$ cat config.mk
export PLATFORM = asap7
export DESIGN_NAME = nn_layer_seq
export DESIGN_NICKNAME = d
export VERILOG_FILES = /design/src/rtl/nn_pkg.sv /design/src/rtl/nn_mac_unit.sv /design/src/rtl/nn_layer_seq.sv
export SDC_FILE = /design/constraint.sdc
export NUM_CORES = 1
export LEC_CHECK = 0
export CAP_MARGIN = 20
export CORE_MARGIN = 1
export CORE_UTILIZATION = 55
export CORNER = TC
export DETAILED_ROUTE_END_ITERATION = 12
export DONT_BUFFER_PORTS = 1
export PLACE_DENSITY_LB_ADDON = 0.1
export RECOVER_POWER = 25
export SETUP_SLACK_MARGIN = 10.0
export SKIP_CTS_REPAIR_TIMING = 1
export SLEW_MARGIN = 20
export SYNTH_ARGS = -nofsm -noshare
export SYNTH_HDL_FRONTEND = slang
export SYNTH_HIERARCHICAL = 1
export SYNTH_MINIMUM_KEEP_SIZE = 0
export SYNTH_SLANG_ARGS = --single-unit
$ cat constraint.sdc
# times in ps, capacitances in fF
create_clock -name clk -period 1840 [get_ports clk]
set_clock_uncertainty 20 [all_clocks]
set_input_delay 92 -clock clk [delete_from_list [all_inputs] [get_ports clk]]
set_output_delay 92 -clock clk [all_outputs]
set_load 0.5 [all_outputs]
$ cat src/rtl/nn_pkg.sv
// Shared definitions for the time-multiplexed perceptron layer (nn_layer_seq).
//   nn_state_t  : controller states S_LOAD / S_MAC / S_ACT / S_OUT
//   OFF_BIAS,
//   OFF_THR     : per-neuron parameter offsets, added to N_INPUTS
//   acc_w()     : accumulator width for a given data width and fan-in
//   saturate()  : clamp a signed value into a DATA_W two's-complement range
package nn_pkg;

  typedef enum logic [1:0] {
    S_LOAD = 2'd0,
    S_MAC  = 2'd1,
    S_ACT  = 2'd2,
    S_OUT  = 2'd3
  } nn_state_t;

  // Each neuron occupies N_INPUTS+2 addresses: weights first, then these.
  localparam int OFF_BIAS = 0;
  localparam int OFF_THR  = 1;

  // Full-precision sum of n_inputs products plus the shifted bias.
  function automatic int acc_w(input int data_w, input int n_inputs);
    return 2 * data_w + $clog2(n_inputs) + 1;
  endfunction

  function automatic logic signed [63:0] saturate(input logic signed [63:0] v,
                                                  input int data_w);
    logic signed [63:0] hi;
    logic signed [63:0] lo;
    hi = (64'sd1 <<< (data_w - 1)) - 64'sd1;
    lo = -hi - 64'sd1;
    if (v > hi) return hi;
    if (v < lo) return lo;
    return v;
  endfunction

endpackage

$ cat src/rtl/nn_mac_unit.sv
// Signed multiply-accumulate with threshold activation for nn_layer_seq.
// Ports:
//   clk, reset : clock, synchronous active-high reset (clears the accumulator)
//   clr        : load the accumulator with bias << FRAC_BITS (plus the product when add=1)
//   add        : add x*wt into the accumulator
//   x, wt      : signed operand and weight
//   bias, thr  : signed bias and threshold of the neuron being computed
//   act        : sat(acc >>> FRAC_BITS) when acc > thr << FRAC_BITS, else 0
module nn_mac_unit import nn_pkg::*; #(
  parameter int DATA_W    = 8,
  parameter int N_INPUTS  = 4,
  parameter int FRAC_BITS = 4
) (
  input  logic              clk,
  input  logic              reset,
  input  logic              clr,
  input  logic              add,
  input  logic [DATA_W-1:0] x,
  input  logic [DATA_W-1:0] wt,
  input  logic [DATA_W-1:0] bias,
  input  logic [DATA_W-1:0] thr,
  output logic [DATA_W-1:0] act
);

  localparam int ACC_W = acc_w(DATA_W, N_INPUTS);

  logic signed [2*DATA_W-1:0] prod;
  logic signed [ACC_W-1:0]    prod_ext;
  logic signed [ACC_W-1:0]    bias_sh;
  logic signed [ACC_W-1:0]    thr_sh;
  logic signed [ACC_W-1:0]    acc_q;
  logic signed [63:0]         sh64;

  assign prod     = $signed(x) * $signed(wt);
  assign prod_ext = $signed({{(ACC_W-2*DATA_W){prod[2*DATA_W-1]}}, prod});
  assign bias_sh  = $signed({{(ACC_W-DATA_W){bias[DATA_W-1]}}, bias}) <<< FRAC_BITS;
  assign thr_sh   = $signed({{(ACC_W-DATA_W){thr[DATA_W-1]}}, thr}) <<< FRAC_BITS;

  // clr folds the first product in, so a neuron needs exactly N_INPUTS cycles.
  always_ff @(posedge clk) begin
    if (reset) begin
      acc_q <= '0;
    end else if (clr) begin
      acc_q <= bias_sh + (add ? prod_ext : '0);
    end else if (add) begin
      acc_q <= acc_q + prod_ext;
    end
  end

  // Sign-extend to 64 bits before the arithmetic shift so saturate sees the true value.
  assign sh64 = $signed({{(64-ACC_W){acc_q[ACC_W-1]}}, acc_q}) >>> FRAC_BITS;
  assign act  = (acc_q > thr_sh) ? DATA_W'(saturate(sh64, DATA_W)) : '0;

endmodule

$ cat src/rtl/nn_layer_seq.sv
// Time-multiplexed fully-connected perceptron layer: N_NEURONS neurons share
// one MAC that retires one product per cycle.
// Ports:
//   clk, reset          : clock, synchronous active-high reset
//   prm_we/addr/wdata   : parameter write port; neuron n at base n*(N_INPUTS+2):
//                         weights 0..N_INPUTS-1, bias at N_INPUTS, threshold at N_INPUTS+1
//   prm_ready           : writes accepted (only while loading inputs)
//   in_valid/data/ready : input sample stream, N_INPUTS beats per frame
//   out_valid/data/idx  : result stream, one beat per neuron, idx = neuron number
//   out_ready           : downstream backpressure
//   chain               : only with NN_CHAIN_EN; on the final output beat, 1 feeds the
//                         results back as the next inputs and recomputes
//   busy                : high while computing or presenting results
// Optional build macro: NN_CHAIN_EN (requires N_NEURONS == N_INPUTS).
//
// Handshakes: a beat transfers on a rising edge where valid && ready are both 1.
// out_valid, once raised, holds with out_data/out_idx stable until the transfer;
// in_ready/prm_ready depend only on the state (and are 0 while reset is high).
module nn_layer_seq import nn_pkg::*; #(
  parameter  int DATA_W    = 8,
  parameter  int N_INPUTS  = 4,
  parameter  int N_NEURONS = 4,
  parameter  int FRAC_BITS = 4,
  localparam int AW        = $clog2(N_NEURONS * (N_INPUTS + 2)),
  localparam int OW        = (N_NEURONS > 1) ? $clog2(N_NEURONS) : 1
) (
  input  logic              clk,
  input  logic              reset,
  input  logic              prm_we,
  input  logic [AW-1:0]     prm_addr,
  input  logic [DATA_W-1:0] prm_wdata,
  output logic              prm_ready,
  input  logic              in_valid,
  input  logic [DATA_W-1:0] in_data,
  output logic              in_ready,
  output logic              out_valid,
  output logic [DATA_W-1:0] out_data,
  output logic [OW-1:0]     out_idx,
`ifdef NN_CHAIN_EN
  input  logic              chain,
`endif
  input  logic              out_ready,
  output logic              busy
);

  localparam int            IW      = (N_INPUTS > 1) ? $clog2(N_INPUTS) : 1;
  localparam int            NPRM    = N_INPUTS + 2;
  localparam logic [IW-1:0] LAST_IN = IW'(N_INPUTS - 1);
  localparam logic [OW-1:0] LAST_N  = OW'(N_NEURONS - 1);

`ifdef NN_CHAIN_EN
  if (N_NEURONS != N_INPUTS) begin : g_chain_size_check
    $error("NN_CHAIN_EN needs N_NEURONS == N_INPUTS");
  end
`endif

  nn_state_t state;
  nn_state_t state_nx;

  // cnt: input index while loading, product index while accumulating.
  // nidx: neuron being computed, then result being presented.
  logic [IW-1:0]     cnt;
  logic [OW-1:0]     nidx;
  logic [DATA_W-1:0] w_q    [N_NEURONS][N_INPUTS];
  logic [DATA_W-1:0] bias_q [N_NEURONS];
  logic [DATA_W-1:0] thr_q  [N_NEURONS];
  logic [DATA_W-1:0] in_q   [N_INPUTS];
  logic [DATA_W-1:0] res_q  [N_NEURONS];

  logic              in_fire;
  logic              out_fire;
  logic              prm_fire;
  logic              mac_clr;
  logic              mac_add;
  logic              chain_go;
  logic [DATA_W-1:0] act;

`ifdef NN_CHAIN_EN
  assign chain_go = chain;
`else
  assign chain_go = 1'b0;
`endif

  assign in_fire  = in_valid & in_ready;
  assign out_fire = out_valid & out_ready;
  assign prm_fire = prm_we & prm_ready;

  // State register
  always_ff @(posedge clk) begin
    if (reset) state <= S_LOAD;
    else       state <= state_nx;
  end

  // Next-state logic
  always_comb begin
    state_nx = state;
    case (state)
      S_LOAD:  if (in_fire && cnt == LAST_IN) state_nx = S_MAC;
      S_MAC:   if (cnt == LAST_IN) state_nx = S_ACT;
      S_ACT:   state_nx = (nidx == LAST_N) ? S_OUT : S_MAC;
      S_OUT:   if (out_fire && nidx == LAST_N) state_nx = chain_go ? S_MAC : S_LOAD;
      default: state_nx = S_LOAD;
    endcase
  end

  // Output / control decode
  always_comb begin
    in_ready  = 1'b0;
    prm_ready = 1'b0;
    out_valid = 1'b0;
    busy      = 1'b0;
    mac_clr   = 1'b0;
    mac_add   = 1'b0;
    case (state)
      S_LOAD: begin
        in_ready  = ~reset;
        prm_ready = ~reset;
      end
      S_MAC: begin
        busy    = 1'b1;
        mac_add = 1'b1;
        mac_clr = (cnt == '0);
      end
      S_ACT: busy = 1'b1;
      S_OUT: begin
        busy      = 1'b1;
        out_valid = 1'b1;
      end
      default: ;
    endcase
  end

  assign out_data = out_valid ? res_q[nidx] : '0;
  assign out_idx  = out_valid ? nidx : '0;

  // Datapath registers: parameters, input buffer, results, indices
  always_ff @(posedge clk) begin
    if (reset) begin
      cnt  <= '0;
      nidx <= '0;
      for (int n = 0; n < N_NEURONS; n++) begin
        bias_q[n] <= '0;
        thr_q[n]  <= '0;
        res_q[n]  <= '0;
        for (int k = 0; k < N_INPUTS; k++) w_q[n][k] <= '0;
      end
      for (int k = 0; k < N_INPUTS; k++) in_q[k] <= '0;
    end else begin
      // Out-of-range addresses match no slot and fall through harmlessly.
      if (prm_fire) begin
        for (int n = 0; n < N_NEURONS; n++) begin
          for (int k = 0; k < N_INPUTS; k++)
            if (int'(prm_addr) == n * NPRM + k) w_q[n][k] <= prm_wdata;
          if (int'(prm_addr) == n * NPRM + N_INPUTS + OFF_BIAS) bias_q[n] <= prm_wdata;
          if (int'(prm_addr) == n * NPRM + N_INPUTS + OFF_THR)  thr_q[n]  <= prm_wdata;
        end
      end
      case (state)
        S_LOAD: begin
          if (in_fire) begin
            in_q[cnt] <= in_data;
            cnt       <= (cnt == LAST_IN) ? '0 : cnt + 1'b1;
          end
        end
        S_MAC: cnt <= (cnt == LAST_IN) ? '0 : cnt + 1'b1;
        S_ACT: begin
          res_q[nidx] <= act;
          nidx        <= (nidx == LAST_N) ? '0 : nidx + 1'b1;
        end
        S_OUT: begin
          if (out_fire) begin
            nidx <= (nidx == LAST_N) ? '0 : nidx + 1'b1;
`ifdef NN_CHAIN_EN
            if (nidx == LAST_N && chain)
              for (int k = 0; k < N_INPUTS; k++) in_q[k] <= res_q[k];
`endif
          end
        end
        default: ;
      endcase
    end
  end

  nn_mac_unit #(
    .DATA_W   (DATA_W),
    .N_INPUTS (N_INPUTS),
    .FRAC_BITS(FRAC_BITS)
  ) u_mac (
    .clk  (clk),
    .reset(reset),
    .clr  (mac_clr),
    .add  (mac_add),
    .x    (in_q[cnt]),
    .wt   (w_q[nidx][cnt]),
    .bias (bias_q[nidx]),
    .thr  (thr_q[nidx]),
    .act  (act)
  );

endmodule

==> impl_metrics.json, run 1 <==
{
  "status": "complete, but fails checks",
  "violations": "capacitance limit, slew limit",
  "stdcell_count": 2235,
  "dp_hpwl_um": 3800,
  "pre_cts_slack_ps": 453,
  "die_w_um": 24.4,
  "finalWirelength_um": 5570,
  "coreArea_um2": 495,
  "tightest_slew_ps": 466,
  "cts_buffer_depth": 3,
  "grt_pass1_vias": 16623,
  "n_antenna_cell": 0,
  "cts-root-buf": "BUFx8",
  "rsz0062_at_grt": "no",
  "end_kind": "register",
  "fin_crit_sh": 0.761,
  "power.density_nw_per_um2": 1720,
  "drc_errors": 0,
  "place_area_um2": 266,
  "wl_per_cell_um": 2.49,
  "ys.flop_type": "DFFHQNx1",
  "yosys.cell_types.count": 52,
  "syn_nets": 2286,
  "synthArstFlopShare": 0,
  "setup_viol": 0,
  "cp_data_required_time_ps": 1895,
  "cts.sinks": 285,
  "global_route.usage.total": 0.110,
  "fin_area_um2": 275,
  "startpoint_type": "register",
  "area_growth_pct": -0.490,
  "hold_viol_final": 0,
  "dp.cells": 2182,
  "max_freq_ghz": 0.714,
  "dieArea_um2": 596,
  "dr.pass1.iters": 4,
  "slew_headroom": -0.457,
  "start_util": 0.559,
  "cts_buffers": 18,
  "finalNetCount": 2140,
  "path_clk_slew_ps": 17,
  "ir_drop_mv": 0.792,
  "total_leakage_power_nw": 268,
  "vias": 18273,
  "insertion_delay_ps": 91,
  "die_h_um": 24.4,
  "syn_avg_cell_area_um2": 0.125,
  "fin_ws_ps": 440,
  "total_power_mw": 0.472,
  "ys_ff_latch": 285,
  "drive_above_1_share": 0.273,
  "cp_slowest_cell": "FAx1",
  "critical_path_class": "register to register",
  "ys_warn_count": 33,
  "cts_tree": "done",
  "vias_per_cell": 8.18,
  "netlist_area_um2": 277,
  "mostFrequentLayoutCells": "284 x DFFHQNx1, 250 x INVx1, 212 x AO21x1",
  "cts.htree.levels": 1,
  "cp.arrival_ps": 1455,
  "min_path_type": "primary input to register",
  "place.gp.congestion": 0.553,
  "synth_cells": 2206,
  "rows": 82,
  "grt_max_degree": 192,
  "final_common_cell": "DFFHQNx1",
  "slowest_delay_ps": 169,
  "drv_cap": 1,
  "crit_fanout": 78,
  "grt_pass1_wl_um": 8540,
  "overflow": 0,
  "drt.antenna.violating_nets": 0,
  "port_buffers": 0,
  "period_minus_slack_ps": 1400,
  "seq_area_frac_synth": 0.301,
  "critPathMostFrequentCell": "FAx1",
  "drt-initial-drc-count": 526,
  "ios": 40,
  "slew_viol_final": 73,
  "fin_tns_setup_ps": 0
}
## through the flow
step                hold WS, ps  utilization
floorplan                  32.2            -
CTS                       -16.1        0.552
detailed placement         33.9        0.538
finish                     5.99        0.556
global route            -0.0582        0.556
global placement           33.4        0.538
## layout make-up
| type | count | area, um2 |
|---|---|---|
| multi-input combinational | 1475 | 167 |
| timing repair buffer | 30 | 2.71 |
| fill | 2673 | 220 |
| clock buffer | 24 | 6.24 |
| tap | 164 | 4.78 |
| sequential | 285 | 83.1 |
| inverter | 250 | 10.9 |
| clock inverter | 7 | 0.627 |
## metal layers
metal | track usage | wire [um]
M7 | 0 | 0
M3 | 0.236 | 2860
M5 | 0.0124 | 72
M2 | 0.260 | 2230
M4 | 0.0213 | 408
M6 | 0 | 0
## state kept, by name, indices dropped and copies added, names as in the netlist, named ones only
register	count
u_mac/acc_q	19
in_q	32
bias_q	32
state	2
nidx	2
w_q	128
res_q	32
cnt	2
thr_q	32
## report_power, final
part | total, mW | leakage [nW] | switching [mW] | internal, mW
Combinational | 0.139 | 195 | 0.0813 | 0.0577
Clock | 0.141 | 10.4 | 0.0683 | 0.0724
Sequential | 0.192 | 62.7 | 0.00321 | 0.189
## worst max-delay path: cells and delay by family, from the launching register on
kind / cells / cell delay (ps)
XOR/XNOR: 1 / 44
AND/OR/NAND/NOR: 6 / 163
flip-flops: 1 / 158
AO/OA/AOI/OAI: 9 / 297
buffers and inverters: 5 / 206
adder cells (fa/ha/maj): 7 / 457
## path summary, 6_finish.rpt
kind,end,slack [ps],from,depth (start not counted)
setup / recovery,u_mac/acc_q[18],440,register,28
hold / removal,thr_q[3][3],6,reset,2
setup reg to reg,u_mac/acc_q[18],440,register,28
hold reg to reg,w_q[1][3],33,w_q[1][3],1
## synthesized netlist by cell type (11+ instances only)
cell,n,share of area
DFFHQNx1,285,0.30
INVx1,249,0.039
AO21x1,212,0.067
NAND2x1,184,0.058
BUFx2,153,0.040
OA211x2,122,0.051
OA21x2,120,0.044
OAI21x1,120,0.051
AND2x2,96,0.030
NOR2x1,91,0.029
NOR3x1,87,0.050
FAx1,54,0.040
AND3x1,47,0.015
XNOR2x2,47,0.027
OR3x1,31,0.0098
BUFx3,30,0.0095
AO32x1,26,0.011
AND4x1,23,0.0085
OR2x2,21,0.0066
XOR2x2,20,0.012
AOI21x1,19,0.0080
MAJx2,18,0.0085
OA33x2,18,0.0095
AND5x1,16,0.0067
OR4x1,11,0.0041
## logic make-up after synthesis
kind of cell | share of synthesized area
AOI/OAI and AO/OA | 0.283
xor gates and xnor gates | 0.0408
adders and majority gates | 0.0484
buffers and inverters | 0.0963
DFF | 0.301
and+or+nand+nor | 0.231
No activity file was read; power rests on OpenSTA's default activity.
==> run 2, diff against run 1 <==
- clock period: 1840 -> 1360 ps (I/O delays scaled with it)
==> impl_metrics.json, run 2 (synthesis gave the netlist of run 1 again) <==
{
  "status": "complete, but fails checks",
  "violations": "capacitance limit, slew limit",
  "cts_tree": "done",
  "grt_pass1_wl_um": 8620,
  "fin_area_um2": 278,
  "slew_headroom": -0.773,
  "slew_viol_final": 161,
  "tightest_slew_ps": 567,
  "dr.pass1.iters": 4,
  "place_area_um2": 267,
  "fin_tns_setup_ps": 0,
  "end_kind": "register",
  "final_common_cell": "DFFHQNx1",
  "cp_slowest_cell": "FAx1",
  "rows": 82,
  "cp_data_required_time_ps": 1411,
  "fin_crit_sh": 0.941,
  "total_leakage_power_nw": 271,
  "cp.arrival_ps": 1331,
  "startpoint_type": "register",
  "cts.htree.levels": 1,
  "start_util": 0.559,
  "place.gp.congestion": 0.550,
  "cts-root-buf": "BUFx8",
  "period_minus_slack_ps": 1280,
  "global_route.usage.total": 0.111,
  "largest_reg_flops": 128,
  "drt-initial-drc-count": 424,
  "setup_viol": 0,
  "die_w_um": 24.4,
  "dieArea_um2": 596,
  "dp.cells": 2190,
  "critPathMostFrequentCell": "FAx1",
  "wl_per_cell_um": 2.47,
  "routed-wl-m4_um": 404,
  "n_antenna_cell": 0,
  "area_growth_pct": 0.454,
  "overflow": 0,
  "grt_pass1_vias": 16604,
  "drc_errors": 0,
  "rsz0062_at_grt": "no",
  "fin_util": 0.561,
  "die_h_um": 24.4,
  "stdcell_count": 2262,
  "min_path_type": "primary input to register",
  "critical_path_class": "register to register",
  "slowest_delay_ps": 167,
  "port_buffers": 0,
  "grt_max_degree": 192,
  "cts_buffer_depth": 3,
  "mostFrequentLayoutCells": "284 x DFFHQNx1, 250 x INVx1, 212 x AO21x1",
  "finalWirelength_um": 5580,
  "power.density_nw_per_um2": 2340,
  "cts.sinks": 285,
  "ir_drop_mv": 1.23,
  "crit_fanout": 38,
  "cts_buffers": 18,
  "insertion_delay_ps": 90,
  "drt.antenna.violating_nets": 0,
  "finalNetCount": 2166,
  "vias_per_cell": 8.20,
  "hold_viol_final": 0,
  "vias": 18556,
  "ios": 40,
  "drv_cap": 2,
  "coreArea_um2": 495,
  "crit_family": "adder cells",
  "worst-path-buf-inv": 6,
  "top_register": "w_q",
  "max_freq_ghz": 0.781,
  "wl_m2_um": 2270,
  "wl_m3_um": 2790,
  "dp_hpwl_um": 3850,
  "drive_above_1_share": 0.282,
  "path_clk_slew_ps": 16
}
-- run 2: worst paths after layout --
kind                                  from  cells past startpoint  slack, ps         endpoint
worst max register to register    register                     29         80  u_mac/acc_q[18]
worst min-delay path            in_data[4]                      3          4       in_q[2][4]
worst min register to register   w_q[1][4]                      1         34        w_q[1][4]
worst max-delay path              register                     29         80  u_mac/acc_q[18]
-- run 2: layout make-up --
| type | count | area, um2 |
|---|---|---|
| multi-input cells | 1475 | 166 |
| well taps | 164 | 4.78 |
| clock buffers | 29 | 7.06 |
| clock inverters | 3 | 0.831 |
| repair buffers | 56 | 4.53 |
| inverters | 250 | 10.9 |
| flip-flops and latches | 285 | 83.1 |
| fillers | 2599 | 217 |
-- run 2: layer usage --
layer | up-vias | share of wire | track usage
M1 | 7171 | - | -
M7 | - | 0 | 0
M6 | 0 | 0 | 0
M4 | 78 | 0.072 | 0.0176
M5 | 0 | 0.020 | 0.0164
M2 | 10445 | 0.41 | 0.270
M3 | 862 | 0.50 | 0.233
-- run 2: report_power, final --
part	switching, mW	internal, mW	total [mW]
clock network	0.0915	0.109	0.201
registers	0.00442	0.256	0.260
logic	0.110	0.0792	0.190
-- run 2: worst reg2reg max path: cells and delay by family (launching register included) --
family	cells	stage delay (ps)
XOR/XNOR	1	41
AND/OR/NAND/NOR	6	165
flip-flops	1	116
AO/OA/AOI/OAI	9	297
buffers and inverters	6	192
adder cells (fa/ha/maj)	7	436
-- run 2: stage by stage --
step           power [mW]  hold slack (ps)  worst slack, ps
6_report            0.651             4.39             80.1
5_1_grt             0.668            0.841             24.3
4_1_cts             0.643            -41.0             88.3
3_5_place_dp        0.449             34.1             94.1
3_3_place_gp        0.447             33.6             97.9
2_1_floorplan       0.448             32.2              230
==> run 3, diff against run 2 <==
- MAX_ROUTING_LAYER: unset -> M5
- clock period: 1360 -> 1363 ps (I/O delays scaled with it)
==> impl_metrics.json, run 3 (synthesis gave the netlist of run 1 again) <==
{
  "n_antenna_cell": 0,
  "slew_headroom": 0.00238,
  "reg2reg_slack_ps": 2,
  "rsz0062_at_grt": "no",
  "die_h_um": 24.4,
  "mostFrequentLayoutCells": "284 x DFFHQNx1, 250 x INVx1, 212 x AO21x1",
  "period_minus_slack_ps": 1361,
  "drv_cap": 0,
  "p_clk_frac": 0.315,
  "internal_power_mw": 0.445,
  "cts_buffers": 18,
  "hold-path-endpoint": "thr_q[2][5]",
  "final_common_cell": "DFFHQNx1",
  "min_path_type": "primary input to register",
  "finalWirelength_um": 5580,
  "cts-root-buf": "BUFx8",
  "pwr-share-comb": 0.289,
  "place.gp.congestion": 0.599,
  "critical_path_class": "register to register",
  "fin_hold_ws_ps": 2.85,
  "routed-wl-m4_um": 408,
  "fin_crit_sh": 0.998,
  "cp_data_required_time_ps": 1417,
  "fin_tns_setup_ps": 0,
  "ios": 40,
  "overflow": 0,
  "coreArea_um2": 495,
  "startpoint_type": "register",
  "setup_viol": 0,
  "cts_buffer_depth": 3,
  "wl_m2_um": 2270,
  "ir_drop_mv": 1.10,
  "power.density_nw_per_um2": 2350,
  "path_clk_slew_ps": 21,
  "crit_fanout": 128,
  "p_seq_frac": 0.397,
  "holdCritStartpoint": "prm_wdata[5]",
  "end_kind": "register",
  "vias_per_cell": 8.12,
  "drt.antenna.violating_nets": 0,
  "p_sw_mw": 0.209,
  "total_leakage_power_nw": 273,
  "dp.cells": 2183,
  "vias": 18427,
  "wl_per_cell_um": 2.46,
  "slew_viol_final": 0,
  "min_path_cells": 2,
  "global_route.usage.total": 0.142,
  "grt_max_degree": 192,
  "dieArea_um2": 596,
  "worstRegToRegCells": 27,
  "cts.sinks": 285,
  "max_freq_ghz": 0.735,
  "area_growth_pct": 0.891,
  "total_power_mw": 0.654,
  "swShare": 0.320,
  "hold_viol_final": 0,
  "drt-initial-drc-count": 405,
  "die_w_um": 24.4,
  "status": "finished clean",
  "port_buffers": 0,
  "dr.pass1.iters": 4,
  "start_util": 0.559,
  "largest_reg_flops": 128,
  "stdcell_count": 2270,
  "dp_hpwl_um": 3740,
  "drc_errors": 0,
  "wl_m3_um": 2800,
  "insertion_delay_ps": 97,
  "worst_r2r_endpoint": "u_mac/acc_q[18]",
  "rows": 82,
  "cts.htree.levels": 1,
  "cp.arrival_ps": 1415,
  "finalNetCount": 2174,
  "tightest_slew_ps": 319,
  "drive_above_1_share": 0.285,
  "top_register": "w_q",
  "cts_tree": "done",
  "grt_pass1_wl_um": 8460,
  "grt_pass1_vias": 16401
}
[run 3: cell count changes in the layout (fill, tap and decap cells not counted), sizes merged]
cell / change
BUF: +8
[run 3: area by class of cell]
cell class / instances / area [um2]
fill: 2565 / 216
multi-input combinational: 1475 / 166
sequential: 285 / 83.1
inverter: 250 / 10.9
clock buffer: 29 / 7.16
timing repair buffer: 64 / 5.50
tap: 164 / 4.78
clock inverter: 3 / 0.977
[run 3: critical path: stages (launching register included)]
cell and delay, ps:
DFFHQNx3 73, BUFx10 40, OA211x2 86, OA33x2 44, AND2x2 38, NAND2x1 27, FAx1 61, XOR2x2 44
FAx1 39, INVx1 18, FAx1 170, INVx1 40, FAx1 92, NOR2x1 33, FAx1 32, INVx1 18
FAx1 36, INVx1 31, NAND2x1 20, AOI221x1 19, AO221x1 40, OR2x2 30, MAJx2 31, AO21x1 35
OAI22x1 21, AO211x2 41, OA31x2 34, OA211x2 26
[run 3: power groups by stage]
| stage | Combinational, mW | Sequential, mW | Clock [mW] |
|---|---|---|---|
| 2_1_floorplan | 0.180 | 0.267 | 0 |
| 4_1_cts | 0.179 | 0.260 | 0.208 |
| 3_5_place_dp | 0.179 | 0.268 | 0 |
| 5_1_grt | 0.197 | 0.260 | 0.214 |
| 6_report | 0.189 | 0.260 | 0.206 |
| 3_3_place_gp | 0.177 | 0.268 | 0 |
[run 3: per-stage QoR]
stage                     worst slack, ps  utilization  instance area (um2)
after floorplan                       233            -                  277
final                                2.14        0.564                  279
after global placement                108        0.539                  267
after global routing                 18.3        0.564                  279
after detailed placement             96.9        0.539                  267
after CTS                            88.1        0.555                  275
[run 3: worst max path at each step]
stage	to	slack, ps	cells past startpoint
floorplan	u_mac/acc_q[18]	233	31
global placement	u_mac/acc_q[18]	108	27
detailed placement	u_mac/acc_q[16]	97	27
CTS	u_mac/acc_q[18]	88	27
global route	u_mac/acc_q[18]	18	27
finish	u_mac/acc_q[18]	2	27
[run 3: metal layers]
layer  part of all wire  global-route usage
M4                0.073              0.0202
M6                    0                   -
M3                 0.50               0.229
M5                0.018              0.0171
M2                 0.41               0.261
M7                    0                   -
